--- src/rtl/exe_stage_bru_pkg.sv ---
// Shared definitions for the execute-stage branch resolution unit:
// branch-selector bit indices, bus widths and FSM state encodings.
package exe_stage_bru_pkg;

  localparam int REG_BUS = 64;
  localparam int BJ_BUS  = 8;

  // One-hot bit positions inside bj_sel / bj_data
  localparam int BJ_BEQ  = 0;
  localparam int BJ_BNE  = 1;
  localparam int BJ_BLT  = 2;
  localparam int BJ_BGE  = 3;
  localparam int BJ_BLTU = 4;
  localparam int BJ_BGEU = 5;
  localparam int BJ_JAL  = 6;
  localparam int BJ_JALR = 7;

  typedef enum logic [0:0] {
    BRU_IDLE = 1'b0,
    BRU_PEND = 1'b1
  } bru_state_e;

  function automatic logic bru_is_link(input logic [BJ_BUS-1:0] sel);
    return sel[BJ_JAL] | sel[BJ_JALR];
  endfunction

endpackage

--- src/rtl/exe_stage_bru_cond.sv ---
// Combinational branch decode: taken decision, target address, alignment
// check and link value for the instruction currently in execute.
module exe_stage_bru_cond
  import exe_stage_bru_pkg::*;
#(
  parameter int XLEN = 64,
  parameter int BJ_W = 8,
  parameter bit RVC  = 1'b0
) (
  input  logic [BJ_W-1:0] bj_sel_i,
  input  logic [BJ_W-1:0] bj_data_i,
  input  logic [XLEN-1:0] pc_i,
  input  logic [XLEN-1:0] imm_i,
  input  logic [XLEN-1:0] rs1_val_i,
  output logic            taken_o,
  output logic [XLEN-1:0] target_o,
  output logic            misaligned_o,
  output logic            is_link_o,
  output logic [XLEN-1:0] link_pc_o
);

  logic [BJ_W-1:0] taken_vec;
  logic [XLEN-1:0] jalr_sum;
  logic [XLEN-1:0] pc_rel;
  logic [1:0]      unused_jump_bits;

  // The ALU reports "operands differ" on the BEQ bit, so BEQ/BNE swap.
  always_comb begin
    taken_vec          = '0;
    taken_vec[BJ_BEQ]  = bj_data_i[BJ_BNE];
    taken_vec[BJ_BNE]  = bj_data_i[BJ_BEQ];
    taken_vec[BJ_BLT]  = bj_data_i[BJ_BLT];
    taken_vec[BJ_BGE]  = bj_data_i[BJ_BGE];
    taken_vec[BJ_BLTU] = bj_data_i[BJ_BLTU];
    taken_vec[BJ_BGEU] = bj_data_i[BJ_BGEU];
    taken_vec[BJ_JAL]  = 1'b1;
    taken_vec[BJ_JALR] = 1'b1;
  end

  assign unused_jump_bits = bj_data_i[BJ_JALR:BJ_JAL];

  assign taken_o  = |(bj_sel_i & taken_vec);
  assign jalr_sum = rs1_val_i + imm_i;
  assign pc_rel   = pc_i + imm_i;

  always_comb begin
    target_o = pc_rel;
    if (bj_sel_i[BJ_JALR]) begin
      target_o = {jalr_sum[XLEN-1:1], 1'b0};
    end
  end

  assign misaligned_o = (RVC == 1'b0) && target_o[1];
  assign is_link_o    = bru_is_link(bj_sel_i[BJ_BUS-1:0]);
  assign link_pc_o    = pc_i + XLEN'(4);

endmodule

--- src/rtl/exe_stage_bru.sv ---
// Execute-stage branch resolution unit: resolves control flow with static
// not-taken prediction and issues a registered PC redirect to fetch.
module exe_stage_bru
  import exe_stage_bru_pkg::*;
#(
  parameter int XLEN  = 64,
  parameter int BJ_W  = 8,
  parameter bit RVC   = 1'b0,
  parameter int CNT_W = 64
) (
  input  logic             clk,
  input  logic             rst,
  input  logic             ex_valid,
  output logic             ex_ready,
  input  logic [BJ_W-1:0]  bj_sel,
  input  logic [BJ_W-1:0]  bj_data,
  input  logic [XLEN-1:0]  pc,
  input  logic [XLEN-1:0]  imm,
  input  logic [XLEN-1:0]  rs1_val,
  input  logic             kill,
  output logic             redirect_valid,
  input  logic             redirect_ready,
  output logic [XLEN-1:0]  redirect_pc,
  output logic             flush_o,
  output logic             link_valid,
  output logic [XLEN-1:0]  link_data,
  output logic             exc_valid,
  output logic [XLEN-1:0]  exc_tval,
  output logic [CNT_W-1:0] br_cnt,
  output logic [CNT_W-1:0] taken_cnt,
  output bru_state_e       dbg_state
);

  bru_state_e       state_q;
  logic [XLEN-1:0]  redirect_pc_q;
  logic             link_valid_q;
  logic [XLEN-1:0]  link_data_q;
  logic             exc_valid_q;
  logic [XLEN-1:0]  exc_tval_q;
  logic [CNT_W-1:0] br_cnt_q;
  logic [CNT_W-1:0] taken_cnt_q;

  logic             taken;
  logic [XLEN-1:0]  target;
  logic             misaligned;
  logic             is_link;
  logic [XLEN-1:0]  link_pc;
  logic             accept;
  logic             handshake;

  exe_stage_bru_cond #(
    .XLEN (XLEN),
    .BJ_W (BJ_W),
    .RVC  (RVC)
  ) u_cond (
    .bj_sel_i     (bj_sel),
    .bj_data_i    (bj_data),
    .pc_i         (pc),
    .imm_i        (imm),
    .rs1_val_i    (rs1_val),
    .taken_o      (taken),
    .target_o     (target),
    .misaligned_o (misaligned),
    .is_link_o    (is_link),
    .link_pc_o    (link_pc)
  );

  // Handshakes: execute transfers when ex_valid & ex_ready; the redirect
  // transfers when redirect_valid & redirect_ready. redirect_valid and
  // redirect_pc stay stable until that transfer, or until kill/rst drops it.
  assign ex_ready  = (state_q == BRU_IDLE);
  assign accept    = ex_valid & ex_ready & (|bj_sel) & ~kill;
  assign handshake = (state_q == BRU_PEND) & redirect_ready & ~kill & ~rst;

  always_ff @(posedge clk) begin
    if (rst) begin
      state_q       <= BRU_IDLE;
      redirect_pc_q <= '0;
      link_valid_q  <= 1'b0;
      link_data_q   <= '0;
      exc_valid_q   <= 1'b0;
      exc_tval_q    <= '0;
      br_cnt_q      <= '0;
      taken_cnt_q   <= '0;
    end else begin
      link_valid_q <= 1'b0;
      exc_valid_q  <= 1'b0;
      if (kill) begin
        state_q <= BRU_IDLE;
      end else begin
        case (state_q)
          BRU_IDLE: begin
            if (accept) begin
              br_cnt_q <= br_cnt_q + CNT_W'(1);
              if (is_link) begin
                link_valid_q <= 1'b1;
                link_data_q  <= link_pc;
              end
              if (taken && misaligned) begin
                exc_valid_q <= 1'b1;
                exc_tval_q  <= target;
              end else if (taken) begin
                redirect_pc_q <= target;
                state_q       <= BRU_PEND;
              end
            end
          end
          BRU_PEND: begin
            if (redirect_ready) begin
              taken_cnt_q <= taken_cnt_q + CNT_W'(1);
              state_q     <= BRU_IDLE;
            end
          end
          default: state_q <= BRU_IDLE;
        endcase
      end
    end
  end

  assign redirect_valid = (state_q == BRU_PEND);
  assign redirect_pc    = redirect_pc_q;
  assign flush_o        = handshake;
  assign link_valid     = link_valid_q;
  assign link_data      = link_data_q;
  assign exc_valid      = exc_valid_q;
  assign exc_tval       = exc_tval_q;
  assign br_cnt         = br_cnt_q;
  assign taken_cnt      = taken_cnt_q;
  assign dbg_state      = state_q;

endmodule

--- config.mk ---
export PLATFORM = ihp-sg13g2
export DESIGN_NAME = exe_stage_bru
export DESIGN_NICKNAME = d
export VERILOG_FILES = /design/src/rtl/exe_stage_bru_pkg.sv /design/src/rtl/exe_stage_bru_cond.sv /design/src/rtl/exe_stage_bru.sv
export SDC_FILE = /design/constraint.sdc
export NUM_CORES = 1
export LEC_CHECK = 0
export ABC_AREA = 1
export BUFFER_PORTS_ARGS = -buffer_cell sg13g2_buf_1
export CAP_MARGIN = 20
export CORE_MARGIN = 20
export CORE_UTILIZATION = 45
export CTS_CLUSTER_SIZE = 8
export DETAILED_ROUTE_END_ITERATION = 6
export PLACE_DENSITY = 0.8
export SLEW_MARGIN = 30
export SYNTH_ARGS = -nofsm -noshare
export SYNTH_HDL_FRONTEND = slang
export SYNTH_SLANG_ARGS = --single-unit
--- constraint.sdc ---
create_clock -name clk -period 3.9 [get_ports clk]
set_input_delay 0.195 -clock clk [delete_from_list [all_inputs] [get_ports clk]]
set_output_delay 0.195 -clock clk [all_outputs]
set_load 0.05 [all_outputs]
---- Word-level counts from Yosys, hierarchy flattened ----
Index checks and enable logic that the tools add are counted.
storage, ports and cells
  register bits after elaboration ......... 323
  latch bits .............................. 0
  RAM bits ................................ 0
  bits in read-only memories .............. 0
  bits of input ports ..................... 213
  output and inout bits ................... 326
  logic and storage cells ................. 44
  memories ................................ 0
cells by class
  add/subtract/negate cells ............... 5
  multipliers ............................. 0
  divide/modulo/power cells ............... 0
  $lt $le $gt $ge ......................... 0
  eq/ne operators ......................... 0
  shift operators ......................... 0
  muxes and demuxes ....................... 8
  bitwise logic cells ..................... 13
  reduce and logical (&&, ||, !) cells .... 10
operator list
  kind                                                              count
  64-bit by 1-bit adder with 64-bit output (second input constant)  2
  64-bit adder                                                      2
  64-bit by 3-bit adder with 64-bit output (second input constant)  1
  64-bit two-way mux                                                1
  8-bit OR reduction                                                2
  8-bit AND                                                         1
  4-bit AND reduction                                               2
  1-bit AND                                                         6
  1-bit two-way mux                                                 6
  3-bit AND reduction                                               2
  1-bit inverter                                                    5
  5-bit AND reduction                                               1
  4-bit OR reduction                                                1
  1-bit one-hot mux with 2 select lines                             1
  2-bit OR reduction                                                1
  1-bit logical AND                                                 1
  1-bit bitwise OR                                                  1

---- Depth between registers and ports, before layout ----
Gate-level depths: netlist of the first run.
  word-level depth ........................ 6
  mapped depth ............................ 47
  mapped depth without buffers ............ 47

---- Cells and area by module ----
Synthesis of the first run repeated with hierarchy kept, for this count alone.
second synthesis, totals
  cells, all modules ...................... 3,429
  area, all modules ....................... 41,052.3 um^2
modules (own cells, without submodules)
  module              times used  cells each  area an instance (um^2)  sequential area each (um^2)
  exe_stage_bru       1           1,724       26,916.6                 15,823.4
  exe_stage_bru_cond  1           1,705       14,135.7                 0.0

---- Worst setup path before layout of the first run ----
No wires, ideal clock.
  path type ............................... reg2reg
  start ................................... reg state_q, in the netlist dbg_state
  end ..................................... reg taken_cnt_q[42], in the netlist taken_cnt[42]
  library setup time ...................... 0.125 ns
  data arrival time ....................... 3.712 ns
  required time ........................... 3.775 ns
  slack ................................... 0.063 ns
  stages on the path, launching flop included .. 48
  path buffers ............................ 0
  clock period less this slack ............ 3.837 ns
  path through ............................ dfrbpq_1 > inv_4 > nor3_2 > inv_4 > nor2_2 > nand2_2 > nor2b_2 > nand2_2 > inv_2 > nand2_2 > nor2b_2 > nand2_2 > nor2_2 > nand2_2 > nor2_2 > nand2_2 > nor2b_2 > nand2_2 > [12 not listed] > nor2b_2 > nand2_2 > nor2b_2 > nand2_2 > nor2_2 > nand2_2 > nor2b_2 > nand2_2 > nor2_2 > nand2_2 > nor2b_2 > nand2_2 > nor2b_2 > nand3_1 > nor2b_2 > nand2_2 > o21ai_1 > a21oi_1
RTL lines
  what                    RTL line              text
  from (decl)             exe_stage_bru.sv:34   bru_state_e state_q;
  from (signal assigned)  exe_stage_bru.sv:77   state_q <= BRU_IDLE;
  from (signal assigned)  exe_stage_bru.sv:89   state_q <= BRU_IDLE;
  from (signal assigned)  exe_stage_bru.sv:104  state_q <= BRU_PEND;
  to (signal assigned)    exe_stage_bru.sv:110  taken_cnt_q <= taken_cnt_q + CNT_W'(1);
  to (decl)               exe_stage_bru.sv:41   logic [CNT_W-1:0] taken_cnt_q;

---- Final worst setup path of the first run ----
  start ................................... reg state_q, in the netlist dbg_state
  end ..................................... reg taken_cnt_q[9], in the netlist taken_cnt[9]
between the ends
  cells in the longest elaborated chain, start to end .. 1
RTL lines
  what
  3-bit AND reduction (no line)
Every way passes these cells.
A chain may end at the register's enable or synchronous reset.

==> qor.csv, run 1 <==
stage,metric,value,unit
cts,Skew-Pair Late Insertion Delay,0.29,ns
synthesis,YS warnings,1,
timing,Setup TNS Final,-1.43,ns
floorplan,Die Y-Extent,336,um
critical_path,Worst EP required,4.06,ns
grt,first-pass GRT wire length,158000,um
routing,total number of vias,24100,
cts,"CTS clk-pin slew, worst paths",0.03,ns
synthesis,Syn Inst Count,3183,
timing,clk_skew,0.0126,ns
routing,routed length per instance,26.4,um
critical_path,Reg2Reg Depth,50,
cts,Clock Tree Root,buf_16,
timing,max-fanout violation count,0,
routing,# DRC,0,
hold_path,Min-Delay Endpoint,dbg_state$_SDFF_PP0_,
placed_design,routability-driven placement congestion ratio,0.592,
power,worst vdd ir,7.14,mV
critical_path,CP max FO,4,
job,max_cap viols,0,
synthesis,synthesized area,39500,um^2
timing,Worst slew margin,0.786,
critical_path,max incr delay on CP,0.21,ns
critical_path,CP max stage cell,dfrbpq_2,
cells_and_area,register area,15800,um^2
floorplan,Initial Util,0.459,
cts,Clock Sinks,323,
grt,largest net degree at the start of global routing,9,
critical_path,reg2reg start,dbg_state$_SDFF_PP0_,
timing,final period utilization,1.09,
synthesis,cell taking the most area after synthesis,dfrbpq_1,
power,Power Dens Cells,188,nW/um^2
floorplan,Die X-Extent,336,um
critical_path,Worst Setup End Kind,flop,
timing,crit path time final,4.25,ns
routing,ANT nets after route,0,
cts,CTS Buf Count,50,
outcome,status,"complete, but fails checks",
placed_design,DP Wirelength,91400,um
cts,hold-fix buffers at CTS,0,
cells_and_area,Layout fillers,4885,
critical_path,RR Endpoint,taken_cnt[9]$_SDFFE_PP0P_,
synthesis,cell with the most instances after synthesis,nor2_1,
critical_path,Worst Setup Start Kind,flop,
synthesis,synth cell count leaders,"nor2_1, inv_1, a21oi_1",
placed_design,PortBufs,536,
timing,RSZ-0062 raised after global routing,yes,
synthesis,"Seq/Total Area, Yosys",0.401,
floorplan,Tap Count,0,
critical_path,R2R Setup Slk,-0.35,ns
cells_and_area,n_diodes,0,
cells_and_area,Total Nets Final,4412,
timing,final hold viol count,0,
cells_and_area,Layout Cells excl Fill,4205,
grt,vias in the first global route,22800,
grt,Total GRT Usage,0.121,
synthesis,synthesized area per cell,12.4,um^2
synthesis,synthesized flop and latch total,323,
routing,First DRT Iteration DRCs,1499,
cts,CTS tree,built,
floorplan,die area,113000,um^2
routing,drt pass-1 iters,5,
synthesis,post-synth top area share,0.401,
cts,H-tree Lvls,3,
critical_path,Worst EP arrival,4.41,ns
cells_and_area,area delta synth->final,24.6,%
synthesis,Synth area leaders,"dfrbpq_1, a21oi_1, nor2_1",
placed_design,Placed Cells,4056,
synthesis,Synth Flop Type,dfrbpq_1,
hold_path,hold path cells,2,
hold_path,Hold WC Path Type,input pin to flop,
timing,endpoints failing setup,7,
critical_path,crit-path most repeated cell,buf_1,
cts,maximum clock path buffer count,3,
grt,remaining global-route overflow,0,
timing,fin. max-slew vios,0,
outcome,failing checks,setup timing,
power,Lkg Pwr,2520,nW
hold_path,worst hold start,kill,
routing,Via-to-Cell Ratio,5.73,
critical_path,"Worst Path Class, Setup",flop to flop,
floorplan,Core Box Area,86100,um^2
timing,Achievable Freq,235,MHz
cells_and_area,fraction of layout cells with a size suffix above 1,0.0335,
timing,final worst setup slack,-0.351,ns
grt,initial antenna violation count,0,
floorplan,row count,77,
routing,DRT Wirelength,111000,um
timing,actual slew at the worst max-slew pin,0.538,ns
synthesis,Netlist cell types,35,
cells_and_area,Multi-input gate area,20300,um^2
floorplan,Top-Level Pins,539,
cell usage in the layout, fill, tap and decap left out, types with 3 or more instances in the layout:
| cell | count |
|---|---|
| a21oi_1 | 421 |
| or2_1 | 3 |
| a22oi_1 | 26 |
| nor2_2 | 15 |
| nor3_1 | 143 |
| nor2_1 | 476 |
| inv_1 | 427 |
| a21o_1 | 10 |
| nand3_1 | 98 |
| xor2_1 | 13 |
| and2_1 | 42 |
| nand2_2 | 27 |
| nand4_1 | 33 |
| inv_2 | 3 |
| and3_1 | 5 |
| buf_2 | 8 |
| nand2_1 | 404 |
| xnor2_1 | 107 |
| nor2b_2 | 10 |
| tiehi | 323 |
| a221oi_1 | 13 |
| nor4_2 | 4 |
| nor3_2 | 10 |
| buf_1 | 780 |
| o21ai_1 | 283 |
| dfrbpq_1 | 322 |
| nor4_1 | 25 |
| buf_16 | 58 |
| nor2b_1 | 72 |
| nand2b_1 | 29 |
| nand3b_1 | 5 |
worst max-delay path by stage:
stage,startpoint,endpoint,cells after the start
2_1_floorplan,dbg_state$_SDFF_PP0_,taken_cnt[42]$_SDFFE_PP0P_,47
3_3_place_gp,pc[3],link_data[58]$_SDFFE_PP0P_,30
3_5_place_dp,pc[3],link_data[60]$_SDFFE_PP0P_,30
4_1_cts,dbg_state$_SDFF_PP0_,taken_cnt[42]$_SDFFE_PP0P_,47
5_1_grt,dbg_state$_SDFF_PP0_,taken_cnt[9]$_SDFFE_PP0P_,50
6_report,dbg_state$_SDFF_PP0_,taken_cnt[9]$_SDFFE_PP0P_,50
logic make-up (layout without fill, tap and decap cells):
kind of cell    Yosys count  in the layout  share of synthesized area
flops                   323            323                      0.401
xor+xnor                120            120                     0.0441
simple gates           1407           1407                      0.291
compound gates          754            754                      0.177
buf+inv                 578           1278                     0.0869
other cells               1            323                   0.000184
power breakdown:
part / total, mW / internal [mW] / switching [mW]
Combinational: 1.30 / 0.360 / 0.937
Clock: 3.24 / 2.16 / 1.08
Sequential: 4.71 / 4.66 / 0.0496
state kept, by name (all words and copies together) (netlist names):
name / count
exc_valid: 1
taken_cnt: 64
dbg_state: 1
exc_tval: 64
link_data: 64
link_valid: 1
br_cnt: 64
redirect_pc: 64
critical path: cells and delay by family (launching register included):
kind	cells	cell delay, ns
buffers and inverters	39	2.93
flip-flops	1	0.21
AND/OR/NAND/NOR	11	0.96
area by class of cell:
| cell class | count | share of cell area |
|---|---|---|
| Clock buffer | 58 | 0.0535 |
| Inverter | 432 | 0.0481 |
| Multi-Input combinational cell | 2281 | 0.413 |
| Sequential cell | 323 | 0.322 |
| Tie cell | 323 | 0.0476 |
| Timing Repair Buffer | 788 | 0.116 |
routing by layer:
layer / wire length, um / track usage / vias up
Metal1: - / - / 12300
Metal3: 49900 / 0.200 / 803
Metal4: 7290 / 0.00749 / 14
Metal2: 53800 / 0.287 / 11000
Metal5: 59 / 0 / -
through the flow:
| step | utilization | power [mW] | setup WS (ns) | cell area (um^2) | hold slack [ns] |
|---|---|---|---|---|---|
| 6_report | 0.572 | 9.25 | -0.351 | 49200 | 0.0896 |
| 3_3_place_gp | 0.532 | 5.99 | 0.00454 | 45800 | 0.276 |
| 3_5_place_dp | 0.532 | 6.01 | -0.0774 | 45800 | 0.288 |
| 2_1_floorplan | - | 5.61 | 0.0634 | 41800 | 0.254 |
| 5_1_grt | 0.572 | 9.52 | -0.514 | 49200 | 0.0137 |
| 4_1_cts | 0.565 | 9.23 | 0.0288 | 48600 | 0.0153 |
timing repair:
item	4_1_cts	5_1_grt
pin swaps	1	18
endpoints found under the setup margin	1	35
gates resized for setup	1	25
setup buffers	20	79
(Power assumes the default switching activity.)
==> run 2, diff against run 1 <==
--- a/config.mk
+++ b/config.mk
@@ -10,6 +10,7 @@
 export CAP_MARGIN = 20
 export CORE_MARGIN = 20
 export CORE_UTILIZATION = 45
+export CTS_BUF_LIST = sg13g2_buf_4 sg13g2_buf_8
 export CTS_CLUSTER_SIZE = 8
 export DETAILED_ROUTE_END_ITERATION = 6
 export PLACE_DENSITY = 0.8
==> constraint.sdc (replaced) <==
create_clock -name clk -period 3.9 [get_ports clk]
set_input_delay 0 -clock clk [delete_from_list [all_inputs] [get_ports clk]]
set_output_delay 0 -clock clk [all_outputs]
set_load 0.05 [all_outputs]
==> run 2 against run 1 <==
The run still ends with setup timing unresolved. Setup slack better by 0.22 ns. Power down 13%. Wire length down 1.9%. Sequential share of layout area up 0.41 points. Critical path type unchanged. Critical endpoint is now taken_cnt[24]$_SDFFE_PP0P_. Largest cell class unchanged. Highest routed layer unchanged.
==> qor.csv, run 2 (synthesis gave the netlist of run 1 again) <==
stage,metric,value,unit,change
outcome,status,"complete, but fails checks",,unchanged
outcome,failing checks,setup timing,,unchanged
placed_design,Placed Cells,4029,,was 4056
grt,remaining global-route overflow,0,,unchanged
job,max_cap viols,0,,unchanged
grt,first-pass GRT wire length,157000,um,was 158000 um
floorplan,row count,77,,unchanged
grt,Total GRT Usage,0.120,,was 0.121
cells_and_area,area delta synth->final,23.1,%,was 24.6%
critical_path,max incr delay on CP,0.20,ns,was 0.21 ns
grt,initial antenna violation count,0,,unchanged
power,clock network power share,0.249,,was 0.351
timing,Setup TNS Final,-0.276,ns,was -1.43 ns
timing,hold slack,0.0315,ns,was 0.0896 ns
grt,largest net degree at the start of global routing,9,,unchanged
routing,total number of vias,23800,,was 24100
placed_design,dpl ws,-0.204,ns,was -0.0774 ns
timing,final period utilization,1.03,,was 1.09
timing,fin. max-slew vios,0,,unchanged
cells_and_area,register area,15800,um^2,unchanged
power,Power Dens Cells,165,nW/um^2,was 188 nW/um^2
floorplan,Top-Level Pins,539,,unchanged
timing,final worst setup slack,-0.132,ns,was -0.351 ns
routing,First DRT Iteration DRCs,1415,,was 1499
timing,RSZ-0062 raised after global routing,yes,,unchanged
power,worst vdd ir,4.51,mV,was 7.14 mV
cts,Skew-Pair Late Insertion Delay,0.33,ns,was 0.29 ns
cts,"CTS clk-pin slew, worst paths",0.04,ns,was 0.03 ns
cells_and_area,fraction of layout cells with a size suffix above 1,0.0379,,was 0.0335
critical_path,"Worst Path Class, Setup",flop to flop,,unchanged
cts,CTS tree,built,,unchanged
critical_path,crit-path most repeated cell,buf_1,,unchanged
timing,max-fanout violation count,0,,unchanged
routing,# DRC,0,,unchanged
critical_path,RR Endpoint,taken_cnt[24]$_SDFFE_PP0P_,,was taken_cnt[9]$_SDFFE_PP0P_
routing,ANT nets after route,0,,unchanged
critical_path,Worst EP required,4.09,ns,was 4.06 ns
routing,Via-to-Cell Ratio,5.64,,was 5.73
cells_and_area,Layout Cells excl Fill,4220,,was 4205
critical_path,CP max FO,4,,unchanged
critical_path,Worst Setup End Kind,flop,,unchanged
power,internal power,6.13,mW,was 7.18 mW
cells_and_area,Layout fillers,4927,,was 4885
cts,H-tree Lvls,3,,unchanged
floorplan,die area,113000,um^2,unchanged
cells_and_area,"most common cell after layout, fill and taps aside",buf_1,,unchanged
timing,Worst slew margin,0.752,,was 0.786
floorplan,Die X-Extent,336,um,unchanged
floorplan,Core Box Area,86100,um^2,unchanged
placed_design,DP Wirelength,90800,um,was 91400 um
power,Lkg Pwr,2530,nW,was 2520 nW
timing,crit path time final,4.03,ns,was 4.25 ns
cts,Clock Tree Root,buf_8,,was buf_16
critical_path,Worst Setup EP,taken_cnt[24]$_SDFFE_PP0P_,,was taken_cnt[9]$_SDFFE_PP0P_
timing,actual slew at the worst max-slew pin,0.622,ns,was 0.538 ns
critical_path,R2R Setup Slk,-0.13,ns,was -0.35 ns
cts,maximum clock path buffer count,3,,unchanged
cells_and_area,"commonest cells after routing, fill and taps aside","buf_1, nor2_1, inv_1",,unchanged
cts,Clock Sinks,323,,unchanged
critical_path,reg2reg start,dbg_state$_SDFF_PP0_,,unchanged
timing,Achievable Freq,248,MHz,was 235 MHz
hold_path,Hold WC Path Type,input pin to flop,,unchanged
cells_and_area,n_diodes,0,,unchanged
cts,CTS Buf Count,51,,was 50
critical_path,Worst EP arrival,4.22,ns,was 4.41 ns
placed_design,PortBufs,536,,unchanged
power,Seq pwr share,0.586,,was 0.509
critical_path,Reg2Reg Depth,50,,unchanged
routing,drt pass-1 iters,5,,unchanged
timing,final hold viol count,0,,unchanged
cells_and_area,Multi-input gate area,20400,um^2,was 20300 um^2
floorplan,Initial Util,0.459,,unchanged
power,Comb power frac,0.165,,was 0.140
power,NetSw,1.88,mW,was 2.07 mW
cells_and_area,Total Nets Final,4424,,was 4412
floorplan,Die Y-Extent,336,um,unchanged
placed_design,Area after DPL,45600,um^2,was 45800 um^2
routing,routed length per instance,25.8,um,was 26.4 um
critical_path,CP max stage cell,dfrbpq_2,,unchanged
routing,DRT Wirelength,109000,um,was 111000 um
floorplan,Tap Count,0,,unchanged
critical_path,Worst Setup Start Kind,flop,,unchanged
cells_and_area,fin area,48600,um^2,was 49200 um^2
placed_design,routability-driven placement congestion ratio,0.596,,was 0.592
timing,clk_skew,0.0221,ns,was 0.0126 ns
critical_path,critical path startpoint,dbg_state$_SDFF_PP0_,,unchanged
grt,vias in the first global route,22600,,was 22800
power,switching portion of total power,0.235,,was 0.224
timing,endpoints failing setup,6,,was 7
## run 2: changes by cell type in the layout (fill, tap and decap cells not counted), sizes merged
cell         change
inv              +4
dlygate4sd3     +52
buf             -41
## run 2: metal layers
| layer | part of all wire | global-route usage | wire [um] |
|---|---|---|---|
| Metal4 | 0.061 | 0.00745 | 6640 |
| Metal5 | 0.0019 | 0.000454 | 203 |
| Metal2 | 0.49 | 0.283 | 53100 |
| Metal3 | 0.45 | 0.197 | 49100 |
## run 2: layout make-up
| class | instances | area share |
|---|---|---|
| Multi-Input combinational cell | 2281 | 0.419 |
| Sequential cell | 323 | 0.326 |
| Timing Repair Buffer | 799 | 0.129 |
| Inverter | 432 | 0.0488 |
| Tie cell | 323 | 0.0482 |
| Clock buffer | 58 | 0.0281 |
| Clock inverter | 4 | 0.000635 |
## run 2: worst min-delay path by stage
| stage | end | startpoint | slack [ns] | cells after the start |
|---|---|---|---|---|
| 2_1_floorplan | dbg_state$_SDFF_PP0_ | kill | 0.06 | 1 |
| 3_3_place_gp | dbg_state$_SDFF_PP0_ | kill | 0.17 | 2 |
| 3_5_place_dp | dbg_state$_SDFF_PP0_ | kill | 0.18 | 2 |
| 4_1_cts | link_data[19]$_SDFFE_PP0P_ | pc[19] | 0.008 | 4 |
| 5_1_grt | link_data[33]$_SDFFE_PP0P_ | pc[33] | 0.01 | 5 |
| 6_report | link_data[53]$_SDFFE_PP0P_ | pc[53] | 0.03 | 3 |
## run 2: stage by stage
step,power [mW],util
floorplan,5.61,-
global placement,5.98,0.530
detailed placement,6.00,0.530
CTS,7.99,0.557
global route,8.29,0.565
finish,8.02,0.565
## run 2: power groups by stage
stage                     logic [mW]  clock network, mW  registers, mW
final                           1.32               2.00           4.70
after global routing            1.45               2.13           4.70
after CTS                       1.30               2.00           4.70
after detailed placement        1.26                  0           4.74
after global placement          1.24                  0           4.74
after floorplan                0.670                  0           4.94
## run 2: critical path, delay by kind of cell (launching register included)
kind                   cells  cell delay [ns]
flip-flops                 1             0.20
AND/OR/NAND/NOR           26             2.04
buffers and inverters     24             1.65
## run 2: repair_timing
action,4_1_cts,5_1_grt
resized for setup,1,43
pin swaps,1,26
setup endpoints to repair,3,41
setup buffers,4,76
hold endpoints to repair,54,0
hold buffers,52,0
==> run 3, diff against run 2 <==
--- a/config.mk
+++ b/config.mk
@@ -8,12 +8,14 @@
 export ABC_AREA = 1
 export BUFFER_PORTS_ARGS = -buffer_cell sg13g2_buf_1
 export CAP_MARGIN = 20
+export CELL_PAD_IN_SITES_DETAIL_PLACEMENT = 0
+export CELL_PAD_IN_SITES_GLOBAL_PLACEMENT = 1
 export CORE_MARGIN = 20
-export CORE_UTILIZATION = 45
+export CORE_UTILIZATION = 43
 export CTS_BUF_LIST = sg13g2_buf_4 sg13g2_buf_8
 export CTS_CLUSTER_SIZE = 8
 export DETAILED_ROUTE_END_ITERATION = 6
-export PLACE_DENSITY = 0.8
+export PLACE_DENSITY = 0.95
 export SLEW_MARGIN = 30
 export SYNTH_ARGS = -nofsm -noshare
 export SYNTH_HDL_FRONTEND = slang
==> run 3 against run 2 <==
The run now ends clean. Wire length is 0.18% lower. Final cell count is 0.36% lower. Worst hold slack better by 0.010 ns. Sequential power hardly changed. Highest routed layer unchanged.
==> qor.csv, run 3 (synthesis gave the netlist of run 1 again) <==
stage,metric,value,unit,change
outcome,status,"complete, no violations",,"was complete, but fails checks"
floorplan,die area,118000,um^2,was 113000 um^2
floorplan,Top-Level Pins,539,,unchanged
grt,vias in the first global route,22600,,about the same
floorplan,Die X-Extent,343,um,was 336 um
timing,fin. max-slew vios,0,,unchanged
routing,WL Metal3,50400,um,was 49100 um
routing,First DRT Iteration DRCs,1233,,was 1415
placed_design,PortBufs,536,,unchanged
routing,drt pass-1 iters,5,,unchanged
cells_and_area,"most common cell after layout, fill and taps aside",buf_1,,unchanged
power,Lkg Pwr,2780,nW,was 2530 nW
grt,first-pass GRT wire length,157000,um,about the same
timing,crit path time final,3.75,ns,was 4.03 ns
routing,DRT Wirelength,109000,um,about the same
critical_path,Reg2Reg Depth,50,,unchanged
timing,final period utilization,0.961,,was 1.03
timing,Worst slew margin,0.687,,was 0.752
power,switching portion of total power,0.237,,was 0.235
critical_path,critical path startpoint,dbg_state$_SDFF_PP0_,,unchanged
power,NetSw,1.90,mW,was 1.88 mW
power,worst vdd ir,7.02,mV,was 4.51 mV
power,clock network power share,0.248,,was 0.249
cts,Clock Tree Root,buf_8,,unchanged
timing,actual slew at the worst max-slew pin,0.784,ns,was 0.622 ns
floorplan,row count,79,,was 77
cells_and_area,Layout fillers,5374,,was 4927
critical_path,max incr delay on CP,0.20,ns,about the same
placed_design,DP Wirelength,92200,um,was 90800 um
timing,final hold viol count,0,,unchanged
power,Comb power frac,0.166,,was 0.165
cells_and_area,Total Nets Final,4408,,was 4424
cts,CTS tree,built,,unchanged
placed_design,dpl ws,-0.228,ns,was -0.204 ns
critical_path,CP max stage cell,dfrbpq_2,,unchanged
grt,largest net degree at the start of global routing,9,,unchanged
routing,routed length per instance,25.9,um,was 25.8 um
power,Seq pwr share,0.586,,about the same
critical_path,Worst Setup Start Kind,flop,,unchanged
routing,Top Metal Used,Metal5,,unchanged
grt,remaining global-route overflow,0,,unchanged
critical_path,Worst EP arrival,3.94,ns,was 4.22 ns
cts,Clock Sinks,323,,unchanged
routing,ANT nets after route,0,,unchanged
timing,RSZ-0062 raised after global routing,yes,,unchanged
routing,WL Metal4,5530,um,was 6640 um
critical_path,reg2reg start,dbg_state$_SDFF_PP0_,,unchanged
cts,Skew-Pair Late Insertion Delay,0.34,ns,was 0.33 ns
floorplan,Initial Util,0.437,,was 0.459
critical_path,Worst EP required,4.09,ns,about the same
routing,Via-to-Cell Ratio,5.55,,was 5.64
floorplan,Tap Count,0,,unchanged
floorplan,Die Y-Extent,343,um,was 336 um
timing,endpoints failing setup,0,,was 6
routing,total number of vias,23300,,was 23800
grt,Total GRT Usage,0.116,,was 0.120
cells_and_area,n_diodes,0,,unchanged
cells_and_area,area delta synth->final,22.7,%,was 23.1%
cts,maximum clock path buffer count,3,,unchanged
critical_path,RR Endpoint,taken_cnt[29]$_SDFFE_PP0P_,,was taken_cnt[24]$_SDFFE_PP0P_
critical_path,R2R Setup Slk,0.15,ns,was -0.13 ns
routing,# DRC,0,,unchanged
critical_path,CP max FO,4,,unchanged
timing,clk_skew,0.0250,ns,was 0.0221 ns
floorplan,Core Box Area,90300,um^2,was 86100 um^2
critical_path,"Worst Path Class, Setup",flop to flop,,unchanged
placed_design,routability-driven placement congestion ratio,0.588,,was 0.596
cts,H-tree Lvls,3,,unchanged
hold_path,Hold WC Path Type,input pin to flop,,unchanged
cts,CTS Buf Count,50,,was 51
cts,"CTS clk-pin slew, worst paths",0.04,ns,about the same
routing,WL Metal2,52800,um,was 53100 um
cells_and_area,"commonest cells after routing, fill and taps aside","buf_1, nor2_1, inv_1",,unchanged
timing,hold slack,0.0415,ns,was 0.0315 ns
critical_path,Worst Setup EP,taken_cnt[29]$_SDFFE_PP0P_,,was taken_cnt[24]$_SDFFE_PP0P_
cells_and_area,fraction of layout cells with a size suffix above 1,0.0338,,was 0.0379
timing,final worst setup slack,0.153,ns,was -0.132 ns
grt,initial antenna violation count,0,,unchanged
power,Power Dens Cells,165,nW/um^2,about the same
timing,max-fanout violation count,0,,unchanged
job,max_cap viols,0,,unchanged
critical_path,Worst Setup End Kind,flop,,unchanged
power,internal power,6.12,mW,was 6.13 mW
timing,Achievable Freq,267,MHz,was 248 MHz
[run 3: changes by cell type in the layout (fill, tap and decap cells not counted), moves of 3 or more]
cell / delta
buf_2: -3
nor2_1: +4
inv_2: -5
nor3_2: -3
inv_1: +7
nor2_2: -4
buf_1: -18
nor3_1: +3
dlygate4sd3_1: +5
[run 3: what timing repair did]
action	4_1_cts	5_1_grt
resized for setup	0	27
hold buffers	57	0
setup endpoints to repair	0	37
setup buffers	0	51
hold endpoints to repair	57	0
[run 3: worst min path at each step]
stage	endpoint	from	depth (start not counted)
5_1_grt	link_data[50]$_SDFFE_PP0P_	pc[50]	3
3_3_place_gp	dbg_state$_SDFF_PP0_	kill	2
4_1_cts	link_data[21]$_SDFFE_PP0P_	pc[19]	4
3_5_place_dp	dbg_state$_SDFF_PP0_	kill	2
6_report	link_data[19]$_SDFFE_PP0P_	pc[19]	4
2_1_floorplan	dbg_state$_SDFF_PP0_	kill	1
[run 3: worst max-delay path, delay by kind of cell, from the launching register on]
kind | cells | cell delay (ns)
AND/OR/NAND/NOR | 31 | 2.25
flip-flops | 1 | 0.20
buffers and inverters | 19 | 1.18
[run 3: power groups by stage]
stage	clock, mW	combinational, mW	sequential (mW)
final	1.99	1.33	4.70
after global routing	2.13	1.46	4.70
after CTS	2.00	1.31	4.70
after detailed placement	0	1.27	4.74
after global placement	0	1.26	4.74
after floorplan	0	0.670	4.94
[run 3: area by class of cell]
| type | count | area, um^2 | share of cell area |
|---|---|---|---|
| Multi-Input combinational cell | 2281 | 20300 | 0.420 |
| Sequential cell | 323 | 15800 | 0.327 |
| Timing Repair Buffer | 784 | 6230 | 0.128 |
| Inverter | 432 | 2370 | 0.0488 |
| Tie cell | 323 | 2340 | 0.0484 |
| Clock buffer | 57 | 1340 | 0.0277 |
| Clock inverter | 5 | 27.2 | 0.000562 |
[run 3: routing by layer]
metal	GRT usage	up-vias
Metal1	-	12300
Metal2	0.270	10400
Metal4	0.00545	8
Metal3	0.196	584
Metal5	0.000145	-
[run 3: metrics by stage]
step           area [um^2]  total power [mW]  utilization  instances  TNS, ns
5_1_grt              48500              8.30        0.537       4205   -0.408
2_1_floorplan        41800              5.61            -       3505        0
6_report             48500              8.02        0.537       4205        0
3_5_place_dp         45700              6.01        0.506       4035   -0.698
3_3_place_gp         45700              6.00        0.506       4035   -0.293
4_1_cts              48000              8.01        0.531       4154        0
